===== src/rtl/ex_mul_div_sequencer.sv =====
// Iterative 32-step shift-add multiply / restoring divide beside the Ex-stage ALU.
// Owns HI/LO and requests pipeline stalls while an operation is in flight.
module ex_mul_div_sequencer (
  input  logic        clk,
  input  logic        rst_n,
  input  logic        start,
  input  logic [2:0]  operation,
  input  logic [31:0] operandA,
  input  logic [31:0] operandB,
  input  logic        readRequest,
  output logic        busy,
  output logic        stallRequest,
  output logic        done,
  output logic        divideByZero,
  output logic [31:0] hi,
  output logic [31:0] lo
);

  typedef enum logic [1:0] {IDLE, RUN, FINISH} state_t;

  state_t      state;
  logic [4:0]  counter;
  logic [64:0] acc;          // multiply: {P[32:0], multiplier}; divide: {R[32:0], Q}
  logic [31:0] operandM;     // multiplicand magnitude or divisor magnitude
  logic [31:0] rawA;
  logic        isDivide;
  logic        negLow;
  logic        negHigh;
  logic        zeroDivisor;

  logic        isSigned;
  logic        signA;
  logic        signB;
  logic [31:0] magA;
  logic [31:0] magB;
  logic [32:0] mulSum;
  logic [64:0] mulNext;
  logic [64:0] divShift;
  logic [32:0] trial;
  logic [64:0] divNext;
  logic [63:0] product;
  logic [31:0] quotient;
  logic [31:0] remainder;
  logic [31:0] hiResult;
  logic [31:0] loResult;

  assign stallRequest = busy && (start || readRequest);

  always_comb begin
    isSigned = ~operation[0];
    signA    = isSigned & operandA[31];
    signB    = isSigned & operandB[31];
    magA     = signA ? (~operandA + 32'd1) : operandA;
    magB     = signB ? (~operandB + 32'd1) : operandB;

    // Carry out of the 33-bit add is kept before the right shift.
    mulSum   = acc[64:32] + (acc[0] ? {1'b0, operandM} : 33'd0);
    mulNext  = {1'b0, mulSum, acc[31:1]};

    divShift = {acc[63:0], 1'b0};
    trial    = divShift[64:32] - {1'b0, operandM};
    divNext  = trial[32] ? divShift : {trial, divShift[31:1], 1'b1};

    product   = negLow  ? (~acc[63:0]  + 64'd1) : acc[63:0];
    quotient  = negLow  ? (~acc[31:0]  + 32'd1) : acc[31:0];
    remainder = negHigh ? (~acc[63:32] + 32'd1) : acc[63:32];

    if (zeroDivisor) begin
      hiResult = rawA;
      loResult = 32'hFFFF_FFFF;
    end else if (isDivide) begin
      hiResult = remainder;
      loResult = quotient;
    end else begin
      hiResult = product[63:32];
      loResult = product[31:0];
    end
  end

  always_ff @(posedge clk or negedge rst_n) begin
    if (!rst_n) begin
      state        <= IDLE;
      counter      <= 5'd0;
      acc          <= 65'd0;
      operandM     <= 32'd0;
      rawA         <= 32'd0;
      isDivide     <= 1'b0;
      negLow       <= 1'b0;
      negHigh      <= 1'b0;
      zeroDivisor  <= 1'b0;
      busy         <= 1'b0;
      done         <= 1'b0;
      divideByZero <= 1'b0;
      hi           <= 32'd0;
      lo           <= 32'd0;
    end else begin
      done         <= 1'b0;
      divideByZero <= 1'b0;
      case (state)
        IDLE: begin
          if (start) begin
            case (operation)
              3'b100: hi <= operandA;
              3'b101: lo <= operandA;
              3'b000, 3'b001, 3'b010, 3'b011: begin
                isDivide    <= operation[1];
                rawA        <= operandA;
                zeroDivisor <= operation[1] && (operandB == 32'd0);
                negLow      <= signA ^ signB;
                negHigh     <= signA;
                operandM    <= operation[1] ? magB : magA;
                acc         <= {33'd0, operation[1] ? magA : magB};
                counter     <= 5'd0;
                busy        <= 1'b1;
                state       <= RUN;
              end
              default: ;
            endcase
          end
        end
        RUN: begin
          acc     <= isDivide ? divNext : mulNext;
          counter <= counter + 5'd1;
          if (counter == 5'd31) begin
            state        <= FINISH;
            done         <= 1'b1;
            divideByZero <= zeroDivisor;
          end
        end
        FINISH: begin
          hi    <= hiResult;
          lo    <= loResult;
          busy  <= 1'b0;
          state <= IDLE;
        end
        default: state <= IDLE;
      endcase
    end
  end

endmodule

===== config.mk =====
export PLATFORM = asap7
export DESIGN_NAME = ex_mul_div_sequencer
export DESIGN_NICKNAME = d
export VERILOG_FILES = /design/src/rtl/ex_mul_div_sequencer.sv
export SDC_FILE = /design/constraint.sdc
export NUM_CORES = 1
export LEC_CHECK = 0
export BUFFER_PORTS_ARGS = -buffer_cell BUFx2_ASAP7_75t_R
export CELL_PAD_IN_SITES_DETAIL_PLACEMENT = 0
export CELL_PAD_IN_SITES_GLOBAL_PLACEMENT = 2
export CORE_MARGIN = 0.5
export CORE_UTILIZATION = 42
export CORNER = BC
export DETAILED_ROUTE_END_ITERATION = 10
export PLACE_DENSITY_LB_ADDON = 0.1
export SYNTH_ARGS = -nofsm -noshare
export SYNTH_HDL_FRONTEND = slang
export SYNTH_SLANG_ARGS = --single-unit

===== constraint.sdc =====
# times in ps, capacitances in fF
create_clock -name clk -period 520 [get_ports clk]
set_input_delay 26 -clock clk [delete_from_list [all_inputs] [get_ports clk]]
set_output_delay 26 -clock clk [all_outputs]
set_load 5 [all_outputs]

==> flow_metrics.py, run 1 <==
metrics = {
    "run_status": {
        "run_status": "finished clean",
    },
    "synth": {
        "netlist_area_um2": 311,
        "avgSynthCellArea_um2": 0.126,
        "synth_area_leaders": "DFFASRHQNx1 25%, XNOR2x2 11%, AO21x1 7.3%, BUFx2 4.7%, NOR2x1 4.2%",
        "synthArstFlopShare_pct": 100,
        "synth_warnings": 1,
        "synth.top_cell.area_share_pct": 25.3,
        "ys_seq_elements": 207,
        "netlist_instances": 2458,
        "synth_top_cell_by_area": "DFFASRHQNx1",
        "synthFlopType": "DFFASRHQNx1",
        "ys_types": 47,
        "seq_area_frac_synth_pct": 25.3,
    },
    "floorplanning": {
        "io_pins": 139,
        "initial_utilization_pct": 42.4,
        "fp-row-count": 100,
        "die_h_um": 28.2,
        "die_area_um2": 795,
        "core_area_um2": 732,
        "die-width_um": 28.2,
    },
    "clock_tree": {
        "cts_resized": 0,
        "clk_latency_ps": 68,
        "clockBufferDepth": 3,
        "numCtsBuffers": 15,
        "htreeDepth": 1,
        "tritoncts": "done",
        "cts.clk_slew.worst_paths_ps": 13,
        "cts_root_buf": "BUFx8",
        "cts_sinks": 207,
    },
    "timing": {
        "clock_skew_ps": 7.41,
        "tns_ps": 0,
        "rsz0062_at_grt": "no",
        "max_slew_margin_pct": 15.0,
        "slew_violations": 0,
        "period_needed_ps": 445,
        "finalHoldViolCount": 0,
        "setup_ws_ps": 75.5,
        "tightest_slew_ps": 272,
        "whs_ps": 3.73,
        "period_share_pct": 85.5,
        "fmax_mhz": 2250,
        "setup_viol": 0,
    },
    "critical_path": {
        "crit_chain": "INVx1, AO22x1, AO32x1, AO221x1, AO21x1, AO21x1, AND4x1, OR3x1, OA221x2, OAI22x1",
        "crit_buf_inv": 1,
        "start_kind": "flip-flop",
        "crit_path_start": "acc[40]$_DFFE_PN0P_",
        "crit_slowest_cell": "DFFASRHQNx1",
        "crit_fanout": 15,
        "slowest_delay_ps": 81,
        "crit_family": "compound AO/OA/AOI/OAI gates",
        "critPathKind": "flip-flop to flip-flop",
        "critical_path_arrival_ps": 493,
        "endpoint_kind": "flip-flop",
        "crit_path_frequent_cell": "AO21x1",
        "critPathRequiredTime_ps": 569,
        "rr_startpoint": "acc[40]$_DFFE_PN0P_",
    },
    "global_route": {
        "grt_use_total_pct": 15.8,
        "grt_pass1_vias": 22607,
        "grt_max_degree": 81,
        "grt_pass1_wl_um": 15100,
        "grt_overflow": 0,
    },
    "drt": {
        "wl_m2_um": 4020,
        "firstDrtPassIters": 4,
        "drt_iter0_markers": 731,
        "post_drt_wl_per_cell_um": 3.60,
        "m4_length_um": 1080,
        "m3_length_um": 5440,
        "routed_wl_um": 10800,
        "via_count": 26925,
        "drc": 0,
        "ant_nets": 0,
        "vias_per_cell": 8.95,
    },
    "final_layout": {
        "areaGrowthSynthToFinish_pct": 9.15,
        "antenna-diode-count": 0,
        "layout_common_cells": "259 x AO21x1, 242 x BUFx2, 207 x XNOR2x2, 207 x DFFASRHQNx1, 207 x TIEHIx1",
        "final_common_cell": "AO21x1",
        "layout-drive-gt1-share_pct": 38.7,
        "nets": 2821,
        "fill_cells": 4004,
        "post-route-util_pct": 46.3,
    },
    "placed_design": {
        "hpwl_um": 8170,
        "place_ws_ps": 89.3,
        "port_buffers": 138,
        "gp_congestion": 0.619,
    },
    "power": {
        "power.leakage_uw": 0.199,
        "power_density_mw_per_mm2": 21900,
        "peakVddDrop_uv": 7320,
        "total_power_uw": 7430,
    },
    "flow_run": {
        "cap_viol_max_count": 0,
    },
    "worst_hold_path": {
        "hold_path.class": "primary input to async pin",
    },
}
-- power breakdown --
part	total (µW)	internal [µW]	switching (µW)	leakage [µW]
clock network	539	281	259	0.00552
registers	1570	1020	550	0.0240
logic	5330	2730	2600	0.169
-- flip-flops by register name (all words and copies together), names as in the netlist --
name          flops
acc              65
hi               32
lo               32
operandM         32
rawA             32
counter           5
state             2
busy              1
divideByZero      1
done              1
isDivide          1
negHigh           1
negLow            1
zeroDivisor       1
-- worst register-to-register path, stage delays in order, from the launching register on --
cell	delay, ps
DFFASRHQNx1	81
INVx1	38
AO22x1	28
AO32x1	30
AO221x1	26
AO21x1	34
AO21x1	31
AND4x1	33
OR3x1	67
OA221x2	49
OAI22x1	10
-- final cells by class --
cell class / instances / area (µm²) / share of cell area (%)
Multi-Input combinational cell: 1855 / 209 / 61.5
Clock buffer: 21 / 5.12 / 1.51
Clock inverter: 5 / 1.25 / 0.370
Sequential cell: 207 / 78.5 / 23.1
Tap cell: 251 / 7.32 / 2.16
Timing Repair Buffer: 279 / 21.3 / 6.29
Tie cell: 207 / 9.05 / 2.67
Inverter: 183 / 8.00 / 2.36
-- synthesized netlist by cell type (5+ instances only) --
library cell,instances
OAI21x1,50
BUFx3,8
AO31x2,18
AO211x2,5
AOI21x1,63
AND5x1,12
OR2x2,64
XOR2x2,38
AND4x1,63
AND2x2,129
OA222x2,5
AO222x2,25
AO21x1,259
OR4x1,34
AO22x1,11
AOI22x1,14
BUFx2,201
INVx1,183
OR3x1,92
OA21x2,107
OAI22x1,12
NAND3x1,8
XNOR2x2,207
DFFASRHQNx1,207
OA211x2,97
OA31x2,11
AND3x1,83
AO32x1,50
NOR3x1,9
MAJx2,31
AO221x1,42
AOI211x1,6
OR5x1,22
NAND2x1,113
NOR2x1,148
OA22x2,10
-- per-stage QoR --
stage | instances | area, µm²
floorplan | 2664 | 320
global route | 3008 | 339
CTS | 3007 | 339
global placement | 2880 | 325
detailed placement | 2880 | 325
finish | 3008 | 339
-- timing repair --
action,in CTS,in global routing
setup buffers,0,0
hold buffers,101,1
hold endpoints to repair,156,1
-- cell families after synthesis --
family | count (synthesis) | share of synthesized area, %
AOI/OAI and AO/OA | 793 | 29.6
and+or+nand+nor | 784 | 23.3
buffers and inverters | 395 | 7.66
xor gates and xnor gates | 245 | 12.6
DFF | 207 | 25.3
adders and majority gates | 33 | 1.44
other | 1 | 0.0141
-- final timing paths --
kind / endpoint / slack [ps] / depth (start not counted)
min in group clk: operandM[20]$_DFFE_PN0P_ / 6 / 4
max reg2reg: acc[51]$_DFFE_PN0P_ / 75 / 10
min: lo[11]$_DFFE_PN0P_ / 4 / 3
min reg2reg: hi[29]$_DFFE_PN0P_ / 41 / 1
max in group asynchronous: rawA[29]$_DFFE_PN0P_ / 380 / 4
max: acc[51]$_DFFE_PN0P_ / 75 / 10
-- routing by layer --
| layer | global-route usage [%] | part of all wire (%) |
|---|---|---|
| M7 | 0 | 0 |
| M2 | 37.2 | 37 |
| M6 | 0 | 0 |
| M4 | 3.31 | 10 |
| M5 | 2.87 | 2.7 |
| M3 | 33.2 | 50 |
Power figures use the tool's default switching activity.
==> run 2, diff against run 1 <==
CORE_MARGIN = 1   (was 0.5)
HOLD_SLACK_MARGIN = 8.0   (was unset)
==> run 2 against run 1 <==
  * Worst setup slack worse by 1.9 ps
  * Non-clock buffer count rose by 38
  * Cell count rose by 1.1%
  * Clock skew increased by 0.33 ps
  * Core utilization rose by 0.14 points
  * Sequential power hardly changed
  * Via count is essentially flat
  * Global-route usage is 0.99 points lower
  * Routed wire length increased by 1.1%
  * Hold slack gained 5.9 ps
  * Total power down 0.40%
==> flow_metrics.py, run 2 (synthesis gave the netlist of run 1 again) <==
metrics = {
    "floorplanning": {
        "io_pins": 139,
        "die_h_um": 29.2,
        "fp-row-count": 100,
        "die_area_um2": 852,
        "core_area_um2": 733,
        "die-width_um": 29.2,
        "initial_utilization_pct": 42.4,
    },
    "critical_path": {
        "start_kind": "flip-flop",
        "critPathRequiredTime_ps": 572,
        "crit_slowest_cell": "DFFASRHQNx1",
        "rrSetupSlack_ps": 74,
        "crit_chain": "INVx1, AO22x1, AO32x1, AO221x1, AO21x1, AO21x1, AND4x1, OR3x1, OA221x2, OAI22x1",
        "rr_startpoint": "acc[40]$_DFFE_PN0P_",
        "slowest_delay_ps": 82,
        "r2r-end": "acc[51]$_DFFE_PN0P_",
        "ff2ff_path_depth": 10,
        "critPathKind": "flip-flop to flip-flop",
        "crit_fanout": 15,
        "endpoint_kind": "flip-flop",
        "crit_path_frequent_cell": "AO21x1",
        "critical_path_arrival_ps": 499,
    },
    "power": {
        "clkPwrFrac_pct": 6.9,
        "power.leakage_uw": 0.200,
        "power_density_mw_per_mm2": 21700,
        "p_seq_share_pct": 21.4,
        "peakVddDrop_uv": 6280,
        "p_switching_uw": 3380,
        "p_comb_share_pct": 71.7,
        "swShare_pct": 45.7,
        "internal_power_uw": 4020,
    },
    "drt": {
        "ant_nets": 0,
        "firstDrtPassIters": 4,
        "drc": 0,
        "vias_per_cell": 8.84,
        "drt_iter0_markers": 797,
        "via_count": 26906,
        "post_drt_wl_per_cell_um": 3.60,
        "routed_wl_um": 11000,
    },
    "worst_hold_path": {
        "min_from": "operandB[9]",
        "hold_path.class": "primary input to flip-flop",
        "hold_path_end": "operandM[9]$_DFFE_PN0P_",
        "holdPathStages": 5,
    },
    "timing": {
        "tightest_slew_ps": 258,
        "period_share_pct": 85.9,
        "slew_violations": 0,
        "fmax_mhz": 2240,
        "tns_ps": 0,
        "setup_viol": 0,
        "finalHoldViolCount": 0,
        "rsz0062_at_grt": "no",
        "period_needed_ps": 446,
        "max_slew_margin_pct": 19.3,
        "clock_skew_ps": 7.74,
    },
    "final_layout": {
        "nets": 2858,
        "final_common_cell": "BUFx2",
        "layout_common_cells": "283 x BUFx2, 259 x AO21x1, 207 x XNOR2x2, 207 x DFFASRHQNx1, 207 x TIEHIx1",
        "areaGrowthSynthToFinish_pct": 9.69,
        "layout-drive-gt1-share_pct": 39.4,
        "stdcell_area_um2": 341,
        "regMostFlops": "acc",
        "largest_reg_flops": 65,
        "antenna-diode-count": 0,
        "finalNonFillerCells": 3042,
    },
    "run_status": {
        "run_status": "finished clean",
    },
    "global_route": {
        "grt_overflow": 0,
        "grt_use_total_pct": 14.8,
        "grt_pass1_vias": 22677,
        "grt_pass1_wl_um": 15300,
        "grt_max_degree": 72,
    },
    "clock_tree": {
        "cts.clk_slew.worst_paths_ps": 16,
        "clockBufferDepth": 3,
        "htreeDepth": 1,
        "cts_sinks": 207,
        "cts_root_buf": "BUFx8",
        "clk_latency_ps": 68,
        "tritoncts": "done",
        "numCtsBuffers": 14,
        "cts_resized": 0,
    },
    "flow_run": {
        "cap_viol_max_count": 0,
    },
    "placed_design": {
        "hpwl_um": 8310,
        "place_inst": 2875,
        "port_buffers": 138,
        "gp_congestion": 0.636,
        "place_area_um2": 325,
    },
}
[run 2: worst max path at each step]
stage,from,end,slack [ps],depth (start not counted)
floorplan,acc[0]$_DFFE_PN0P_,acc[59]$_DFFE_PN0P_,78,17
global placement,acc[40]$_DFFE_PN0P_,acc[51]$_DFFE_PN0P_,92,10
detailed placement,acc[40]$_DFFE_PN0P_,acc[51]$_DFFE_PN0P_,86,10
CTS,acc[40]$_DFFE_PN0P_,acc[51]$_DFFE_PN0P_,83,10
global route,acc[40]$_DFFE_PN0P_,acc[51]$_DFFE_PN0P_,61,10
finish,acc[40]$_DFFE_PN0P_,acc[51]$_DFFE_PN0P_,74,10
[run 2: power by group through the flow]
stage	registers, µW	logic (µW)	clock network [µW]
floorplan	1220	4830	0
global placement	1580	5220	0
detailed placement	1580	5210	0
CTS	1570	5280	510
global route	1600	5470	528
finish	1580	5310	509
[run 2: worst max-delay path, delay by kind of cell, from the launching register on]
family	cells	cell delay (ps)
buf+inv	1	37
simple gates	2	99
flops	1	82
compound gates	7	201
[run 2: metal layers]
metal  track usage (%)  routed length [µm]
M7                   0                   0
M6                   0                   0
M5                2.97                 320
M4                2.89                1110
M3                31.0                5470
M2                35.0                4050
[run 2: area by class of cell]
type,count,area (µm²)
clock buffers,19,4.97
clock inverters,3,0.496
fillers,3889,393
inverters,183,8.00
multi-input cells,1855,209
flip-flops and latches,207,78.5
well taps,251,7.32
tie cells,207,9.05
repair buffers,317,23.9
[run 2: repair_timing]
item                                   CTS  global route
hold buffers                           145             0
setup buffers                            0             0
endpoints found under the hold margin  192             0
[run 2: through the flow]
stage,worst slack (ps),total power [µW],utilization (%),hold slack [ps]
6_report,73.6,7400,46.5,9.61
5_1_grt,60.9,7600,46.5,10.4
4_1_cts,83.0,7360,46.5,8.07
3_5_place_dp,85.7,6800,44.3,39.8
3_3_place_gp,92.5,6790,44.3,39.5
2_1_floorplan,78.1,6050,-,9.10
==> run 3, diff against run 2 <==
ABC_AREA = 1   (was unset)
CORE_UTILIZATION = 41   (was 42)
SLEW_MARGIN = 20   (was unset)
clock period = 473 ps   (was 520 ps; I/O delays follow)
==> run 3 against run 2 <==
  * First-iteration DRC count is 37% lower
  * Maximum frequency is 15% higher
  * Hold slack better by 1.3 ps
  * Flip-flop and latch count stayed put
  * Sequential power is 6% higher
  * Clock skew is 0.49 ps lower
  * Critical path depth is 5 higher
  * Register-to-register slack better by 11 ps
  * Clock power is 14% higher
  * Cell count is 20% higher
  * Combinational power is 26% higher
  * Core utilization is 1.2 points lower
  * Largest power group unchanged
==> flow_metrics.py, run 3 <==
metrics = {
    "worst_hold_path": {
        "hold_path.class": "primary input to async pin",
    },
    "timing": {
        "clock_skew_ps": 7.25,
        "max_slew_margin_pct": 28.0,
        "fmax_mhz": 2570,
        "slew_violations": 0,
        "whs_ps": 10.9,
        "period_share_pct": 82.1,
        "tightest_slew_ps": 230,
        "setup_viol": 0,
        "finalHoldViolCount": 0,
        "tns_ps": 0,
        "period_needed_ps": 388,
        "rsz0062_at_grt": "no",
    },
    "power": {
        "peakVddDrop_uv": 7110,
        "p_seq_share_pct": 18.7,
        "p_switching_uw": 4770,
        "internal_power_uw": 4190,
        "clkPwrFrac_pct": 6.5,
        "p_comb_share_pct": 74.8,
        "swShare_pct": 53.3,
        "power_density_mw_per_mm2": 23600,
        "power.leakage_uw": 0.209,
        "total_power_uw": 8960,
    },
    "synth": {
        "synth.top_cell.area_share_pct": 22.6,
        "yosysMostFrequentCell": "INVx1",
        "avgSynthCellArea_um2": 0.116,
        "ys_seq_elements": 207,
        "synthArstFlopShare_pct": 100,
        "synth_area_leaders": "DFFASRHQNx1 23%, NOR2x1 9.1%, OAI21x1 8.4%, AOI21x1 8.3%, NAND2x1 7.9%",
        "ys_types": 50,
        "synthFlopType": "DFFASRHQNx1",
        "ys_top_cells_by_count": "414 x INVx1, 363 x NOR2x1, 313 x NAND2x1, 251 x OAI21x1, 247 x AOI21x1",
        "synth_warnings": 1,
        "seq_area_frac_synth_pct": 22.6,
        "synth_top_cell_by_area": "DFFASRHQNx1",
        "netlist_area_um2": 347,
        "netlist_instances": 2981,
    },
    "flow_run": {
        "cap_viol_max_count": 0,
    },
    "floorplanning": {
        "core_area_um2": 839,
        "io_pins": 139,
        "initial_utilization_pct": 41.4,
        "die_area_um2": 967,
        "fp-row-count": 107,
        "die-width_um": 31.1,
        "die_h_um": 31.1,
    },
    "global_route": {
        "grt_max_degree": 87,
        "grt_use_total_pct": 14.2,
        "grt_pass1_wl_um": 16500,
        "grt_overflow": 0,
        "grt_pass1_vias": 24899,
    },
    "final_layout": {
        "regMostFlops": "acc",
        "fill_cells": 4770,
        "layout-drive-gt1-share_pct": 24.6,
        "post-route-util_pct": 45.3,
        "final_common_cell": "INVx1",
        "largest_reg_flops": 65,
        "nets": 3442,
        "areaGrowthSynthToFinish_pct": 9.53,
        "antenna-diode-count": 0,
        "finalNonFillerCells": 3645,
        "layout_common_cells": "412 x INVx1, 362 x NOR2x1, 313 x NAND2x1",
    },
    "clock_tree": {
        "htreeDepth": 1,
        "clockBufferDepth": 3,
        "cts_setup_buffers": 0,
        "cts_sinks": 207,
        "cts.clk_slew.worst_paths_ps": 13,
        "cts_resized": 0,
        "numCtsBuffers": 15,
        "tritoncts": "done",
        "clk_latency_ps": 68,
        "cts_root_buf": "BUFx8",
    },
    "drt": {
        "wl_m2_um": 4660,
        "routed_wl_um": 11700,
        "ant_nets": 0,
        "drc": 0,
        "post_drt_wl_per_cell_um": 3.22,
        "vias_per_cell": 7.86,
        "drt_iter0_markers": 505,
        "m3_length_um": 5740,
        "m4_length_um": 1070,
        "via_count": 28665,
        "firstDrtPassIters": 4,
    },
    "critical_path": {
        "critPathRequiredTime_ps": 527,
        "critical_path_arrival_ps": 443,
        "crit_path_frequent_cell": "OAI21x1",
        "r2r-end": "acc[57]$_DFFE_PN0P_",
        "ff2ff_path_depth": 15,
        "slowest_delay_ps": 58,
        "rrSetupSlack_ps": 85,
        "endpoint_kind": "flip-flop",
        "rr_startpoint": "acc[31]$_DFFE_PN0P_",
        "start_kind": "flip-flop",
        "crit_fanout": 18,
        "crit_chain": "INVx1, NOR2x1, FAx1, INVx1, NOR2x1, OAI21x1, OAI21x1, NAND2x2, AOI21x1, OAI21x1, NAND2x2, BUFx3, AOI21x1, AOI21x1, OAI21x1",
        "critPathKind": "flip-flop to flip-flop",
        "crit_slowest_cell": "DFFASRHQNx1",
    },
    "placed_design": {
        "gp_congestion": 0.622,
        "hpwl_um": 9400,
        "port_buffers": 138,
        "place_inst": 3465,
    },
    "run_status": {
        "run_status": "finished clean",
    },
}
run 3: timing repair:
item | CTS | global route
hold buffers | 153 | 0
endpoints found under the setup margin | 0 | 0
endpoints found under the hold margin | 135 | 0
run 3: area by class of cell:
class	instances	area, µm²	share of cell area [%]
multi-input combinational	2171	234	61.5
sequential	207	78.5	20.6
timing repair buffer	333	25.7	6.75
inverter	434	19.4	5.10
tie	207	9.05	2.38
tap	268	7.81	2.06
clock buffer	16	4.61	1.21
clock inverter	9	1.31	0.345
run 3: how the worst max path moves through the flow:
stage | depth (start not counted) | to | from
after floorplan | 15 | acc[41]$_DFFE_PN0P_ | acc[31]$_DFFE_PN0P_
after global placement | 15 | acc[38]$_DFFE_PN0P_ | acc[31]$_DFFE_PN0P_
after detailed placement | 15 | acc[38]$_DFFE_PN0P_ | acc[31]$_DFFE_PN0P_
after CTS | 15 | acc[40]$_DFFE_PN0P_ | acc[31]$_DFFE_PN0P_
after global routing | 15 | acc[57]$_DFFE_PN0P_ | acc[31]$_DFFE_PN0P_
final | 15 | acc[57]$_DFFE_PN0P_ | acc[31]$_DFFE_PN0P_
run 3: routing by layer:
layer  share of wire, %  vias to the layer above  global-route usage, %
M6                    0                        2                      0
M7               0.0085                        -                      0
M4                  9.1                      177                   3.39
M3                   49                     1721                   29.3
M1                    -                    10278                      -
M5                  2.1                        2                   1.87
M2                   40                    16485                   34.4
run 3: power groups by stage:
stage	clock (µW)	combinational (µW)	sequential [µW]
2_1_floorplan	0	6060	1380
3_3_place_gp	0	6590	1680
3_5_place_dp	0	6610	1690
4_1_cts	581	6670	1670
5_1_grt	603	6950	1700
6_report	579	6700	1680
run 3: cell families after synthesis:
family	Yosys count	synth area share, %
AND/OR/NAND/NOR	1024	27.6
XOR/XNOR	186	8.61
other	1	0.0126
adder cells (fa/ha/maj)	3	0.155
buffers and inverters	602	10.0
flip-flops	207	22.6
AO/OA/AOI/OAI	958	31.0
run 3: critical path, delay by kind of cell, from the launching register on:
kind	cells	cell delay, ps
AND/OR/NAND/NOR	4	84
adder cells (fa/ha/maj)	1	36
AO/OA/AOI/OAI	7	95
flip-flops	1	58
buffers and inverters	3	84
run 3: metrics by stage:
| stage | instance area, µm² | worst slack [ps] |
|---|---|---|
| floorplan | 356 | 157 |
| global placement | 363 | 100 |
| detailed placement | 363 | 95.3 |
| CTS | 380 | 92.5 |
| global route | 380 | 70.6 |
| finish | 380 | 84.5 |
